==> config.mk <==
export PLATFORM = ihp-sg13g2
export DESIGN_NAME = clock_time_ctrl
export DESIGN_NICKNAME = d
export VERILOG_FILES = /design/src/rtl/clock_time_ctrl.sv
export SDC_FILE = /design/constraint.sdc
export NUM_CORES = 1
export LEC_CHECK = 0
export BUFFER_PORTS_ARGS = -buffer_cell sg13g2_buf_2
export CAP_MARGIN = 20
export CORE_MARGIN = 18
export CORE_UTILIZATION = 56
export CTS_BUF_LIST = sg13g2_buf_16
export CTS_CLUSTER_DIAMETER = 30
export DETAILED_ROUTE_END_ITERATION = 8
export HOLD_SLACK_MARGIN = 0.03
export PLACE_DENSITY = 0.81
export SLEW_MARGIN = 20
export SYNTH_ARGS = -nofsm -noshare
export SYNTH_HDL_FRONTEND = slang
export SYNTH_SLANG_ARGS = --single-unit
==> constraint.sdc <==
create_clock -name clk -period 1.54 [get_ports clk]
set_input_delay 0.154 -clock clk [delete_from_list [all_inputs] [get_ports clk]]
set_output_delay 0.154 -clock clk [all_outputs]
set_load 0.005 [all_outputs]
==> src/rtl/clock_time_ctrl.sv <==
`timescale 1ns/1ps
// ---------------------------------------------------------------------------
// clock_time_ctrl
//
// Time-of-day controller for the clock display path. Keeps hours, minutes
// and seconds as BCD counters advanced by the rising edges of a 1 Hz
// square wave. A four-state mode machine, stepped by the key_mode pulse,
// freezes the timebase and lets key_inc adjust one field at a time.
//
// Ports:
//   clk         system clock
//   rst_n       asynchronous active-low reset
//   sec_in      1 Hz square wave, synchronous to clk
//   key_mode    debounced one-cycle pulse, advances the mode
//   key_inc     debounced one-cycle pulse, adjusts the selected field
//   hour_bcd    hours   (BCD, [7:4] tens, [3:0] units)
//   min_bcd     minutes (BCD)
//   sec_bcd     seconds (BCD)
//   set_mode    0 = RUN, 1 = SET_HR, 2 = SET_MIN, 3 = SET_SEC
//   sec_strobe  one-cycle pulse after the time advanced in RUN
//   day_pulse   one-cycle pulse after the wrap HOUR_MAX:59:59 -> 00:00:00
// ---------------------------------------------------------------------------
module clock_time_ctrl #(
    parameter logic [7:0] HOUR_MAX   = 8'h23,
    parameter logic [7:0] RESET_HOUR = 8'h12,
    parameter logic [7:0] RESET_MIN  = 8'h00
) (
    input  logic       clk,
    input  logic       rst_n,
    input  logic       sec_in,
    input  logic       key_mode,
    input  logic       key_inc,
    output logic [7:0] hour_bcd,
    output logic [7:0] min_bcd,
    output logic [7:0] sec_bcd,
    output logic [1:0] set_mode,
    output logic       sec_strobe,
    output logic       day_pulse
);

    typedef enum logic [1:0] {
        RUN     = 2'd0,
        SET_HR  = 2'd1,
        SET_MIN = 2'd2,
        SET_SEC = 2'd3
    } mode_t;

    mode_t      state;
    logic       sec_d;
    logic       tick;
    logic [8:0] sec_next;
    logic [8:0] min_next;
    logic [8:0] hour_next;

    // BCD increment with wrap. Bit 8 of the result is the wrap/carry flag,
    // bits 7:0 the new BCD value (00 on wrap).
    function automatic logic [8:0] bcd_inc(input logic [7:0] value,
                                           input logic [7:0] last);
        logic [8:0] result;
        if (value == last)
            result = 9'h100;
        else if (value[3:0] == 4'd9)
            result = {1'b0, value[7:4] + 4'd1, 4'd0};
        else
            result = {1'b0, value[7:4], value[3:0] + 4'd1};
        return result;
    endfunction

    // sec_d resets high so a timebase already high at reset release does
    // not count as a second.
    assign tick      = sec_in & ~sec_d;
    assign sec_next  = bcd_inc(sec_bcd, 8'h59);
    assign min_next  = bcd_inc(min_bcd, 8'h59);
    assign hour_next = bcd_inc(hour_bcd, HOUR_MAX);
    assign set_mode  = state;

    // Mode machine and time counters. In RUN a tick ripples the full
    // sec -> min -> hour carry in one clock and is applied before any
    // coincident key_mode takes effect. In the SET states the timebase is
    // ignored and key_mode always wins over key_inc.
    always_ff @(posedge clk or negedge rst_n) begin
        if (!rst_n) begin
            state      <= RUN;
            sec_d      <= 1'b1;
            hour_bcd   <= RESET_HOUR;
            min_bcd    <= RESET_MIN;
            sec_bcd    <= 8'h00;
            sec_strobe <= 1'b0;
            day_pulse  <= 1'b0;
        end else begin
            sec_d      <= sec_in;
            sec_strobe <= 1'b0;
            day_pulse  <= 1'b0;
            case (state)
                RUN: begin
                    if (tick) begin
                        sec_strobe <= 1'b1;
                        sec_bcd    <= sec_next[7:0];
                        if (sec_next[8]) begin
                            min_bcd <= min_next[7:0];
                            if (min_next[8]) begin
                                hour_bcd  <= hour_next[7:0];
                                day_pulse <= hour_next[8];
                            end
                        end
                    end
                    if (key_mode)
                        state <= SET_HR;
                end
                SET_HR: begin
                    if (key_mode)
                        state <= SET_MIN;
                    else if (key_inc)
                        hour_bcd <= hour_next[7:0];
                end
                SET_MIN: begin
                    if (key_mode)
                        state <= SET_SEC;
                    else if (key_inc)
                        min_bcd <= min_next[7:0];
                end
                SET_SEC: begin
                    if (key_mode)
                        state <= RUN;
                    else if (key_inc)
                        sec_bcd <= 8'h00;
                end
            endcase
        end
    end

endmodule

=== Yosys cells after proc, flatten, opt, wreduce, memory -nomap -nowiden ===
Index checks and enable logic that the tools add are counted.
Widths: inputs -> output; s select.

* Register bits after elaboration: 29
* Bits of input ports: 5

* Multiplexer cells: 32
* $add $sub $neg: 6
* Bitwise operators: 2
* Reductions and logical operators: 9
* Equal/unequal tests: 23

{| class="wikitable"
|+ Operators by type and width
! cell !! number
|-
| $mux 8 || 15
|-
| $pmux 8 s2 || 3
|-
| $mux 9 || 3
|-
| $ne 2x2->1 const B || 13
|-
| $add 4x1->4 const B || 6
|-
| $eq 8x7->1 const B || 2
|-
| $eq 4x4->1 const B || 3
|-
| $reduce_and 5->1 || 2
|-
| $eq 8x6->1 const B || 1
|-
| $mux 2 || 4
|-
| $pmux 2 s4 || 1
|-
| $reduce_and 4->1 || 2
|-
| $mux 1 || 6
|-
| $reduce_and 6->1 || 1
|-
| $reduce_bool 2->1 || 3
|-
| $eq 2x2->1 const B || 2
|-
| $ne 3x3->1 const B || 1
|-
| $eq 2x1->1 const B || 1
|-
| $logic_not 2->1 || 1
|-
| $and 1x1->1 || 1
|-
| $not 1->1 || 1
|}

=== Depth between registers and ports, before layout ===
Gate-level depths: netlist of the first run.

* Depth in word-level cells: 7
* Mapped depth: 7
* Depth with buffers taken out: 5

=== Least setup slack after synthesis of the first run ===
Ideal clock, no wire load.

* Path type: register -> register
* Start: register state[1], in the netlist set_mode[1]
* End: register min_bcd[2]
* Stages on the path, launching flop included: 8
* Setup slack: 349 ps
* Required time: 1416 ps
* Arrival time: 1068 ps
* Path through: dfrbpq_1 buf_16 or2_2 nor4_2 a22oi_1 buf_4 nand3b_1 xnor2_1

* Word-level cells in the longest chain between the ends: 3
* Elaborated cells between the ends (all ways): 9
* Those cells by class: eq/ne: 5; mux: 1; reduce/logical: 3

{| class="wikitable"
|+ Ends and longest elaborated chain
! element !! RTL line !! RTL
|-
| from (decl) || 48 || <nowiki>mode_t state;</nowiki>
|-
| from (signal assigned) || 83 || <nowiki>state <= RUN;</nowiki>
|-
| from (signal assigned) || 108 || <nowiki>state <= SET_HR;</nowiki>
|-
| from (signal assigned) || 112 || <nowiki>state <= SET_MIN;</nowiki>
|-
| $eq 2x2->1 / $logic_not 2->1 (equally long branches) || 94 || <nowiki>case (state)</nowiki>
|-
| $ne 2x2->1 (no source line) / $reduce_bool 2->1 (equally long branches) || -- ||
|-
| $reduce_and 5->1 (no source line) || -- ||
|-
| to (signal assigned) || 100 || <nowiki>min_bcd <= min_next[7:0];</nowiki>
|-
| to (signal assigned) || 120 || <nowiki>min_bcd <= min_next[7:0];</nowiki>
|-
| to (decl) || 34 || <nowiki>output logic [7:0] min_bcd,</nowiki>
|}

Parallel ways exist; a longest one is shown, timed or not.
A chain may end at the register's enable or synchronous reset.

=== Worst setup path after layout of the first run ===
* Start: register state[0], in the netlist set_mode[0]
* End: register min_bcd[6]

Same word-level chain as after synthesis.

==> out/results.txt, run 1 <==
Share of Yosys cell area claimed by the top area cell type -> 0.466
Clk pin slew, worst setup/hold paths -> 0.02 ns
Area of the die -> 0.0121 mm2
Critical Path Fanout Max -> 8
CP Cell Sequence -> or2_2, nor4_2, a22oi_1, buf_1, nand3b_1, o21ai_1
Tcrit/Tclk final -> 0.882
CP max stage cell -> dfrbpq_1
Share of layout cells above drive strength 1 -> 0.203
Gpl congestion -> 0.491
Nets@finish -> 241
Starting density of the core -> 0.578
Unrepaired setup endpoints after global routing -> false
WL Metal2 -> 2980 um
CTS HTree Levels -> 3
Max Cap Viol -> 0
Total track usage -> 0.0650
Die Width -> 110 um
Cell Area, Placed -> 0.00331 mm2
N_diodes -> 0
First-pass GRT wire length -> 8730 um
Setup violators final -> 0
Routed length per instance -> 22.4 um
Filler instances -> 256
Boundary pin count -> 33
Routed Antenna Nets -> 0
Clock tree from TritonCTS -> built
Detailed Routing Iterations Pass 1 -> 4
HP Class -> input pin to flop
Synth area leaders -> dfrbpq_1 47%, xnor2_1 4.3%, o21ai_1 4.2%
Fin. max-slew vios -> 0
Metal4 WL post-DR -> 63 um
CP Launch Type -> flop
Syn nets -> 194
Status -> finished, final reports clean
Via Count -> 1423
Worst r2r path cells -> 6
Critical R2R Launch -> set_mode[0]$_DFFE_PN0P_
Post-route clock skew -> 0.00278 ns
PwrDens -> 898 mW/mm2
Height of the die -> 110 um
Pin count of the biggest net entering global routing -> 9
FP Rows -> 19
Yosys Warn Count -> 1
VDD IR max -> 6380 uV
Final HPWL DP -> 4110 um
Max-fanout violation count -> 0
Clock sink count -> 29
Design Power -> 3350 uW
CTS resizes -> 0
Area growth syn-to-layout -> 22.4%
Vias in the first global route -> 1450
Endpoint class of the critical path -> flop
# Post-CTS Setup Buffers -> 0
Leakage power -> 0.123 uW
Final Cell Area -> 0.00373 mm2
Cell accounting for the most synthesized area -> dfrbpq_1
FF-to-FF End -> min_bcd[6]$_DFFE_PN0P_
Synth Cell Area -> 0.00305 mm2
Cells after Synth -> 189
Tap cells -> 0
Register area -> 0.00142 mm2
Worst Setup EP -> min_bcd[6]$_DFFE_PN0P_
Fmax -> 736 MHz
Total grt overflow -> 0
Routed length on Metal3 -> 2270 um
Max incr delay on CP -> 0.21 ns
CP Launch Point -> set_mode[0]$_DFFE_PN0P_
Hold Violations, Final -> 0
Tightest Pin Transition -> 0.286 ns
FF-to-FF setup slack -> 0.18 ns
Setup tns final -> 0 ns
HP Start -> sec_in
Drt drc -> 0
Port Buffers -> 32
Drt first-iter violations -> 99
Crit Path Class -> flop to flop
Routed WL -> 5310 um
Setup Slack @ Placement -> 0.181 ns
Core area -> 0.00527 mm2
Netlist cell types -> 31
CTS buffer count -> 9
Seq cells post-synth -> 29
Crit path DAT -> 1.37 ns
Sequential area share after synthesis -> 0.466
Mapped Avg Cell Area -> 16.1 um2
Final setup margin -> 0.181 ns
Initial antenna violation count -> 0
Post-Route Utilization -> 0.708
Minimum clock period -> 1.36 ns
Root Buffer -> buf_16
Clk buf depth -> 2
Worst Path Required -> 1.56 ns
Clk Latency, worst-skew pair -> 0.16 ns
Vias per cell -> 6.00
Multi-input gate area -> 0.00144 mm2
Hold Buf Count CTS -> 0
Worst rel slew slack -> 0.886
Yosys cell counts, drive strengths merged:
cell / n
buf: 5
nand3b: 7
a22oi: 4
xor2: 2
o21ai: 14
and2: 6
mux2: 6
and3: 1
a21o: 1
inv: 16
dfrbpq: 29
and4: 1
nor2: 10
nand3: 6
nand4: 7
nor2b: 14
xnor2: 9
nand2b: 12
nor3: 6
nor4: 6
or2: 4
a21oi: 6
nand2: 16
a221oi: 1
metrics by stage:
step | hold WS [ns] | std cells
2_1_floorplan | 0.205 | 189
3_3_place_gp | 0.278 | 225
3_5_place_dp | 0.286 | 225
4_1_cts | 0.126 | 237
5_1_grt | 0.139 | 237
6_report | 0.130 | 237
cell families (layout without fill, tap and decap cells):
| family | count (synthesis) | count (layout) | synth area share |
|---|---|---|---|
| AND/OR/NAND/NOR | 96 | 96 | 0.302 |
| flip-flops | 29 | 29 | 0.466 |
| AO/OA/AOI/OAI | 26 | 26 | 0.0826 |
| buffers and inverters | 21 | 69 | 0.0607 |
| XOR/XNOR | 11 | 11 | 0.0524 |
| multiplexers | 6 | 6 | 0.0363 |
layout make-up:
class,instances,area share
clock buffer,9,0.109
clock inverter,3,0.00438
inverter,16,0.0233
multi-input combinational,139,0.387
sequential,29,0.381
timing repair buffer,41,0.0953
sequential cells by signal, indices dropped and copies added, names as in the netlist:
name	count
sec_strobe	1
hour_bcd	8
day_pulse	1
sec_d	1
min_bcd	8
set_mode	2
sec_bcd	8
where the power goes:
group          switching, uW  total, uW  internal, uW
clock                    276       1130           852
combinational            373        750           378
sequential               174       1470          1300
total                    822       3350          2530
placed cells by master (no fill, tap or decap), types with 2 or more instances in the layout:
master and n:
nand4_1 7, buf_1 9, nor2b_1 13, buf_16 9
mux2_1 5, nand3_1 6, nor2_1 10, nor4_1 3
nor3_1 6, xor2_1 2, or2_2 2, dfrbpq_1 29
inv_1 19, nand3b_1 7, nor4_2 3, and2_1 6
xnor2_1 9, o21ai_1 14, a22oi_1 4, buf_2 32
a21oi_1 6, or2_1 2, nand2b_1 12, nand2_1 16
critical path: cells and delay by family (launching register included):
family                 cells  cell delay, ns
DFF                        1            0.21
buffers and inverters      1            0.19
AOI/OAI and AO/OA          2            0.31
and+or+nand+nor            3            0.51
worst min-delay path by stage:
stage | end | cells past startpoint
after floorplan | sec_d$_DFF_PN1_ | 1
after global placement | sec_d$_DFF_PN1_ | 2
after detailed placement | hour_bcd[7]$_DFFE_PN0P_ | 1
after CTS | sec_d$_DFF_PN1_ | 2
after global routing | sec_d$_DFF_PN1_ | 2
final | sec_d$_DFF_PN1_ | 2
metal layers:
layer / global-route usage / up-vias / share of wire
Metal5: 0 / - / 0
Metal4: 0 / 0 / 0.012
Metal3: 0.0967 / 16 / 0.43
Metal2: 0.174 / 646 / 0.56
Metal1: - / 761 / -
No activity file was read; power rests on OpenSTA's default activity.
==> run 2: changes to the inputs <==
--- a/config.mk
+++ b/config.mk
@@ -5,10 +5,11 @@
 export SDC_FILE = /design/constraint.sdc
 export NUM_CORES = 1
 export LEC_CHECK = 0
+export ABC_AREA = 1
 export BUFFER_PORTS_ARGS = -buffer_cell sg13g2_buf_2
 export CAP_MARGIN = 20
 export CORE_MARGIN = 18
-export CORE_UTILIZATION = 56
+export CORE_UTILIZATION = 55
 export CTS_BUF_LIST = sg13g2_buf_16
 export CTS_CLUSTER_DIAMETER = 30
 export DETAILED_ROUTE_END_ITERATION = 8
==> run 2 against run 1 <==
  * Cell count increased by 7.2%
  * Clock power barely moved
  * Final area down 3.3%
  * Sequential power barely moved
  * Flip-flop and latch count unchanged
  * Critical path type unchanged
  * Maximum frequency grew 9.3%
  * Global-route usage about the same
==> out/results.txt, run 2 <==
Area of the die -> 0.0117 mm2 (was 0.0121 mm2)
Design Power -> 3270 uW (was 3350 uW)
Max incr delay on CP -> 0.19 ns (was 0.21 ns)
Post-route clock skew -> 0.00154 ns (was 0.00278 ns)
Setup Slack @ Placement -> 0.311 ns (was 0.181 ns)
Share of layout cells above drive strength 1 -> 0.181 (was 0.203)
FP Rows -> 18 (was 19)
Post-synthesis xor/xnor area fraction -> 0.0558 (was 0.0524)
Count leader, synth -> nand2_1 (was dfrbpq_1)
Yosys Warn Count -> 1 (unchanged)
CTS buffer count -> 9 (unchanged)
Setup violators final -> 0 (unchanged)
Clock tree from TritonCTS -> built (unchanged)
Starting density of the core -> 0.588 (was 0.578)
Hold Violations, Final -> 0 (unchanged)
Minimum clock period -> 1.24 ns (was 1.36 ns)
Worst Path Buf+Inv -> 2 (was 1)
Die Width -> 108 um (was 110 um)
Seq pwr share -> 0.456 (was 0.440)
Drt first-iter violations -> 111 (was 99)
Clk Latency, worst-skew pair -> 0.16 ns (about the same)
Netlist cell types -> 19 (was 31)
Port Buffers -> 32 (unchanged)
CP max stage cell -> dfrbpq_1 (unchanged)
Detailed Routing Iterations Pass 1 -> 4 (unchanged)
Root Buffer -> buf_16 (unchanged)
Top flop regs -> hour_bcd (8), min_bcd (8), sec_bcd (8) (unchanged)
CP Launch Type -> flop (unchanged)
Initial antenna violation count -> 0 (unchanged)
Clk pin slew, worst setup/hold paths -> 0.02 ns (about the same)
Pint -> 2480 uW (was 2530 uW)
Gpl congestion -> 0.492 (was 0.491)
Worst rel slew slack -> 0.911 (was 0.886)
Area growth syn-to-layout -> 26.3% (was 22.4%)
Fin. max-slew vios -> 0 (unchanged)
Comb power frac -> 0.200 (was 0.224)
HP Start -> sec_in (unchanged)
Tightest Pin Transition -> 0.224 ns (was 0.286 ns)
Nets@finish -> 258 (was 241)
Total track usage -> 0.0651 (was 0.0650)
Cells after Synth -> 205 (was 189)
Routed Antenna Nets -> 0 (unchanged)
N_diodes -> 0 (unchanged)
Clk buf depth -> 2 (unchanged)
Endpoint class of the critical path -> flop (unchanged)
Max Cap Viol -> 0 (unchanged)
Clock power share -> 0.344 (was 0.336)
Status -> finished, final reports clean (unchanged)
NetSw -> 793 uW (was 822 uW)
Clock sink count -> 29 (unchanged)
FF-to-FF End -> min_bcd[6]$_DFFE_PN0P_ (unchanged)
Cell accounting for the most synthesized area -> dfrbpq_1 (unchanged)
Simple-gate share of the synthesized area -> 0.313 (was 0.302)
Routed length per instance -> 20.0 um (was 22.4 um)
Worst Path Required -> 1.58 ns (was 1.56 ns)
CTS resizes -> 0 (unchanged)
Total grt overflow -> 0 (unchanged)
Cell Area, Placed -> 0.00319 mm2 (was 0.00331 mm2)
Vias per cell -> 5.57 (was 6.00)
Hold Buf Count CTS -> 0 (unchanged)
Unrepaired setup endpoints after global routing -> false (unchanged)
End of the worst hold path -> sec_d$_DFF_PN1_ (unchanged)
Critical Path Fanout Max -> 6 (was 8)
Tap cells -> 0 (unchanged)
Vias in the first global route -> 1356 (was 1450)
PwrDens -> 907 mW/mm2 (was 898 mW/mm2)
Synth Cell Area -> 0.00286 mm2 (was 0.00305 mm2)
Drt drc -> 0 (unchanged)
Boundary pin count -> 33 (unchanged)
Setup tns final -> 0 ns (unchanged)
Tcrit/Tclk final -> 0.807 (was 0.882)
Sw Share -> 0.242 (was 0.245)
Final setup margin -> 0.297 ns (was 0.181 ns)
Most common cell after layout, fill and taps aside -> nand2_1 (was buf_2)
FF-to-FF setup slack -> 0.30 ns (was 0.18 ns)
Crit path DAT -> 1.28 ns (was 1.37 ns)
HP Class -> input pin to flop (unchanged)
Post-synthesis compound-gate area fraction -> 0.0793 (was 0.0826)
Sequential area share after synthesis -> 0.497 (was 0.466)
Core area -> 0.00487 mm2 (was 0.00527 mm2)
Share of Yosys cell area claimed by the top area cell type -> 0.497 (was 0.466)
First-pass GRT wire length -> 8270 um (was 8730 um)
Mapped Avg Cell Area -> 13.9 um2 (was 16.1 um2)
Leakage power -> 0.101 uW (was 0.123 uW)
CP delay by family, top -> simple AND/OR/NAND/NOR gates (unchanged)
Most used cell, CP -> nand2_1
Seq cells post-synth -> 29 (unchanged)
# Post-CTS Setup Buffers -> 0 (unchanged)
Via Count -> 1414 (was 1423)
VDD IR max -> 11100 uV (was 6380 uV)
Final HPWL DP -> 3750 um (was 4110 um)
Post-synth top cells -> 59 x nand2_1, 29 x dfrbpq_1, 27 x inv_1, 19 x nand3_1, 19 x nor2_1 (was 29 x dfrbpq_1, 16 x inv_1, 16 x nand2_1, 14 x o21ai_1, 13 x nor2b_1)
Largest family of logic cells by synthesized area -> simple AND/OR/NAND/NOR gates (unchanged)
Synth area leaders -> dfrbpq_1 50%, nand2_1 15%, nand3_1 6.0% (was dfrbpq_1 47%, xnor2_1 4.3%, o21ai_1 4.2%)
Worst r2r path cells -> 10 (was 6)
Crit Path Class -> flop to flop (unchanged)
Routed WL -> 5070 um (was 5310 um)
Critical R2R Launch -> sec_bcd[5]$_DFFE_PN0P_ (was set_mode[0]$_DFFE_PN0P_)
CP Cell Sequence -> inv_1, nand2_1, nor2_1, nor2b_1, nand2_1, nand2_1, buf_1, nand2_1, nand2_1, nand2_1 (was or2_2, nor4_2, a22oi_1, buf_1, nand3b_1, o21ai_1)
Pin count of the biggest net entering global routing -> 9 (unchanged)
Filler instances -> 235 (was 256)
Max-fanout violation count -> 0 (unchanged)
Ys flop type -> dfrbpq_1 (unchanged)
Fmax -> 804 MHz (was 736 MHz)
Hold path cells -> 2 (unchanged)
Final Cell Area -> 0.00361 mm2 (was 0.00373 mm2)
Most frequent cells in the layout -> 59 x nand2_1, 33 x buf_2, 30 x inv_1 (was 32 x buf_2, 29 x dfrbpq_1, 19 x inv_1)
Height of the die -> 108 um (was 110 um)
Syn nets -> 210 (was 194)
Final hold slack -> 0.120 ns (was 0.130 ns)
Mux contribution to synthesized area -> 0 (was 0.0363)
CTS HTree Levels -> 3 (unchanged)
run 2: cell count changes in the layout (fill, tap and decap cells not counted), moves of 4 or more:
cell and delta:
nor2_1 +9, nand2_1 +43, buf_1 -4, nor2b_1 -10
nand4_1 -7, inv_1 +11, and2_1 -6, xor2_1 +4
nand3_1 +13, mux2_1 -5, nand2b_1 -7, xnor2_1 -4
nand3b_1 -6
run 2: metrics by stage:
step	utilization	cells
2_1_floorplan	-	205
3_3_place_gp	0.655	242
3_5_place_dp	0.655	242
4_1_cts	0.742	254
5_1_grt	0.742	254
6_report	0.742	254
run 2: worst reg2reg max path, stage by stage, from the launching register on:
cell and delay [ns]:
dfrbpq_1 0.19, inv_1 0.05, nand2_1 0.06, nor2_1 0.12
nor2b_1 0.15, nand2_1 0.06, nand2_1 0.11, buf_1 0.16
nand2_1 0.12, nand2_1 0.05, nand2_1 0.04
run 2: cells by family after synthesis:
family / count (synthesis)
xor+xnor: 11
flops: 29
buf+inv: 28
compound gates: 24
simple gates: 113
run 2: cell type report:
class	instances	area (um2)	area share
Multi-Input combinational cell	148	1280	0.355
Clock inverter	3	16.3	0.00452
Inverter	27	147	0.0407
Clock buffer	9	408	0.113
Timing Repair Buffer	38	336	0.0930
Sequential cell	29	1420	0.393
run 2: power by group through the flow:
| stage | registers (uW) | logic, uW | clock network [uW] |
|---|---|---|---|
| floorplan | 1470 | 392 | 0 |
| global placement | 1490 | 639 | 0 |
| detailed placement | 1500 | 649 | 0 |
| CTS | 1490 | 662 | 1140 |
| global route | 1520 | 733 | 1180 |
| finish | 1490 | 655 | 1130 |
run 2: layer usage:
metal | part of all wire | up-vias | wire, um | global-route usage
Metal2 | 0.54 | 601 | 2750 | 0.178
Metal5 | 0 | - | 0 | 0
Metal3 | 0.42 | 39 | 2150 | 0.0934
Metal4 | 0.033 | 0 | 167 | 0
Metal1 | - | 774 | - | -
run 2: worst max-delay path by stage:
stage | slack, ns | from | end | depth (start not counted)
floorplan | 0.52 | set_mode[0]$_DFFE_PN0P_ | sec_bcd[6]$_DFFE_PN0P_ | 5
finish | 0.30 | sec_bcd[5]$_DFFE_PN0P_ | min_bcd[6]$_DFFE_PN0P_ | 10
detailed placement | 0.31 | sec_bcd[0]$_DFFE_PN0P_ | min_bcd[6]$_DFFE_PN0P_ | 10
global route | 0.11 | sec_bcd[0]$_DFFE_PN0P_ | min_bcd[7]$_DFFE_PN0P_ | 10
global placement | 0.37 | sec_bcd[0]$_DFFE_PN0P_ | min_bcd[4]$_DFFE_PN0P_ | 10
CTS | 0.31 | sec_bcd[7]$_DFFE_PN0P_ | min_bcd[6]$_DFFE_PN0P_ | 10
==> run 3: changes to the inputs <==
--- a/config.mk
+++ b/config.mk
@@ -9,12 +9,12 @@
 export BUFFER_PORTS_ARGS = -buffer_cell sg13g2_buf_2
 export CAP_MARGIN = 20
 export CORE_MARGIN = 18
-export CORE_UTILIZATION = 55
+export CORE_UTILIZATION = 50
 export CTS_BUF_LIST = sg13g2_buf_16
 export CTS_CLUSTER_DIAMETER = 30
 export DETAILED_ROUTE_END_ITERATION = 8
 export HOLD_SLACK_MARGIN = 0.03
-export PLACE_DENSITY = 0.81
+export PLACE_DENSITY = 0.77
 export SLEW_MARGIN = 20
 export SYNTH_ARGS = -nofsm -noshare
 export SYNTH_HDL_FRONTEND = slang
==> constraint.sdc (replaced) <==
create_clock -name clk -period 1.1 [get_ports clk]
set_input_delay 0.11 -clock clk [delete_from_list [all_inputs] [get_ports clk]]
set_output_delay 0.11 -clock clk [all_outputs]
set_load 0.005 [all_outputs]
==> run 3 against run 2 <==
  * Die area increased by 6.6%
  * Clock-buffer cell count unchanged
  * Flip-flop and latch count unchanged
  * Cell count increased by 11%
  * Clock skew increased by 0.0031 ns
  * Hold slack got worse by 0.050 ns
  * Critical path depth decreased by 4
  * Critical endpoint is now sec_bcd[4]$_DFFE_PN0P_
==> out/results.txt, run 3 (synthesis results as in run 2) <==
CP Launch Type -> flop (unchanged)
Worst Setup EP -> sec_bcd[4]$_DFFE_PN0P_ (was min_bcd[6]$_DFFE_PN0P_)
Clk pin slew, worst setup/hold paths -> 0.02 ns (about the same)
Endpoint class of the critical path -> flop (unchanged)
Core area -> 0.00541 mm2 (was 0.00487 mm2)
N_diodes -> 0 (unchanged)
Vias in the first global route -> 1439 (was 1356)
Cells after DPL -> 260 (was 242)
Clk buf depth -> 2 (unchanged)
FF-to-FF End -> sec_bcd[4]$_DFFE_PN0P_ (was min_bcd[6]$_DFFE_PN0P_)
Top flop regs -> hour_bcd (8), min_bcd (8), sec_bcd (8) (unchanged)
Vias per cell -> 5.16 (was 5.57)
First-pass GRT wire length -> 8220 um (was 8270 um)
Non-filler cells, final -> 283 (was 254)
Final setup margin -> 0.0657 ns (was 0.297 ns)
Final HPWL DP -> 3930 um (was 3750 um)
CTS HTree Levels -> 3 (unchanged)
Worst Path Required -> 1.13 ns (was 1.58 ns)
Post-route clock skew -> 0.00463 ns (was 0.00154 ns)
Nets@finish -> 287 (was 258)
Drt drc -> 0 (unchanged)
Area of the die -> 0.0125 mm2 (was 0.0117 mm2)
Root Buffer -> buf_16 (unchanged)
Most common cell after layout, fill and taps aside -> nand2_1 (unchanged)
Pin count of the biggest net entering global routing -> 9 (unchanged)
Boundary pin count -> 33 (unchanged)
Max-fanout violation count -> 0 (unchanged)
Via Count -> 1461 (was 1414)
Max Cap Viol -> 0 (unchanged)
Setup Slack @ Placement -> 0.00124 ns (was 0.311 ns)
Clk Latency, worst-skew pair -> 0.16 ns (about the same)
Metal4 WL post-DR -> 100 um (was 167 um)
Worst rel slew slack -> 0.910 (was 0.911)
Detailed Routing Iterations Pass 1 -> 4 (unchanged)
Critical Path Fanout Max -> 8 (was 6)
Total grt overflow -> 0 (unchanged)
Minimum clock period -> 1.03 ns (was 1.24 ns)
WL Metal2 -> 3030 um (was 2750 um)
VDD IR max -> 7680 uV (was 11100 uV)
Starting density of the core -> 0.528 (was 0.588)
Fin. max-slew vios -> 0 (unchanged)
Post-Route Utilization -> 0.716 (was 0.742)
Worst r2r path cells -> 6 (was 10)
Fmax -> 967 MHz (was 804 MHz)
Routed WL -> 5310 um (was 5070 um)
Setup tns final -> 0 ns (unchanged)
Tap cells -> 0 (unchanged)
CP Launch Point -> set_mode[1]$_DFFE_PN0P_ (was sec_bcd[5]$_DFFE_PN0P_)
FF-to-FF setup slack -> 0.07 ns (was 0.30 ns)
Crit Path Class -> flop to flop (unchanged)
Setup violators final -> 0 (unchanged)
Total track usage -> 0.0614 (was 0.0651)
Critical R2R Launch -> set_mode[1]$_DFFE_PN0P_ (was sec_bcd[5]$_DFFE_PN0P_)
CTS buffer count -> 9 (unchanged)
PwrDens -> 1220 mW/mm2 (was 907 mW/mm2)
Tcrit/Tclk final -> 0.940 (was 0.807)
Status -> finished, final reports clean (unchanged)
Initial antenna violation count -> 0 (unchanged)
FP Rows -> 19 (was 18)
Drt first-iter violations -> 70 (was 111)
Routed Antenna Nets -> 0 (unchanged)
Die Width -> 112 um (was 108 um)
Port Buffers -> 32 (unchanged)
Tightest Pin Transition -> 0.226 ns (was 0.224 ns)
Leakage power -> 0.124 uW (was 0.101 uW)
Routed length on Metal3 -> 2170 um (was 2150 um)
Crit path DAT -> 1.06 ns (was 1.28 ns)
Area growth syn-to-layout -> 35.5% (was 26.3%)
Share of layout cells above drive strength 1 -> 0.219 (was 0.181)
Hold Violations, Final -> 0 (unchanged)
Clock sink count -> 29 (unchanged)
Height of the die -> 112 um (was 108 um)
Most frequent cells in the layout -> 54 x nand2_1, 35 x buf_2, 31 x buf_1 (was 59 x nand2_1, 33 x buf_2, 30 x inv_1)
DR top layer -> Metal4 (unchanged)
Clock tree from TritonCTS -> built (unchanged)
Gpl congestion -> 0.461 (was 0.492)
Routed length per instance -> 18.8 um (was 20.0 um)
HP Class -> input pin to flop (unchanged)
==> run 3: cell types whose count changed in the layout (fill, tap and decap cells not counted), moves of 2 or more <==
cell / delta
buf_1: +26
buf_2: +2
inv_1: -2
inv_2: +2
nand2_1: -5
nand2_2: +5
nor2_1: -3
nor2_2: +3
==> run 3: metal layers <==
layer / up-vias / global-route usage
Metal3: 21 / 0.0940
Metal4: 0 / 0
Metal2: 617 / 0.160
Metal1: 823 / -
Metal5: - / 0
==> run 3: timing repair <==
item                                    4_1_cts  5_1_grt
endpoints found under the setup margin        6       21
setup buffers                                 0       11
pin swaps                                     0        9
gates resized for setup                       1       14
hold buffers                                  0        0
==> run 3: worst min-delay path by stage <==
stage                      start              end  depth (start not counted)
after floorplan           sec_in  sec_d$_DFF_PN1_                          1
final                     sec_in  sec_d$_DFF_PN1_                          2
after detailed placement  sec_in  sec_d$_DFF_PN1_                          2
after CTS                 sec_in  sec_d$_DFF_PN1_                          2
after global placement    sec_in  sec_d$_DFF_PN1_                          2
after global routing      sec_in  sec_d$_DFF_PN1_                          2
==> run 3: final cells by class <==
class                   count  area [um2]
repair buffers             67         557
clock inverters             3        16.3
multi-input cells         148        1320
flip-flops and latches     29        1420
clock buffers               9         408
inverters                  27         151
fillers                   255        1540
==> run 3: power breakdown <==
group / internal (uW) / switching [uW]
clock network: 1190 / 390
logic: 519 / 612
registers: 1860 / 173
total: 3570 / 1170
==> run 3: through the flow <==
stage | power, uW | hold WS, ns | instance area [um2]
2_1_floorplan | 2610 | 0.161 | 2860
6_report | 4750 | 0.0698 | 3880
3_3_place_gp | 3050 | 0.229 | 3320
3_5_place_dp | 3080 | 0.231 | 3320
5_1_grt | 4980 | 0.0633 | 3880
4_1_cts | 4690 | 0.0613 | 3750
==> run 3: critical path, cell delays in order, from the launching register on <==
cell,delay [ns]
dfrbpq_1,0.20
nor2_2,0.15
nand2_2,0.09
o21ai_1,0.07
nor2b_2,0.23
nand3_1,0.11
o21ai_1,0.05
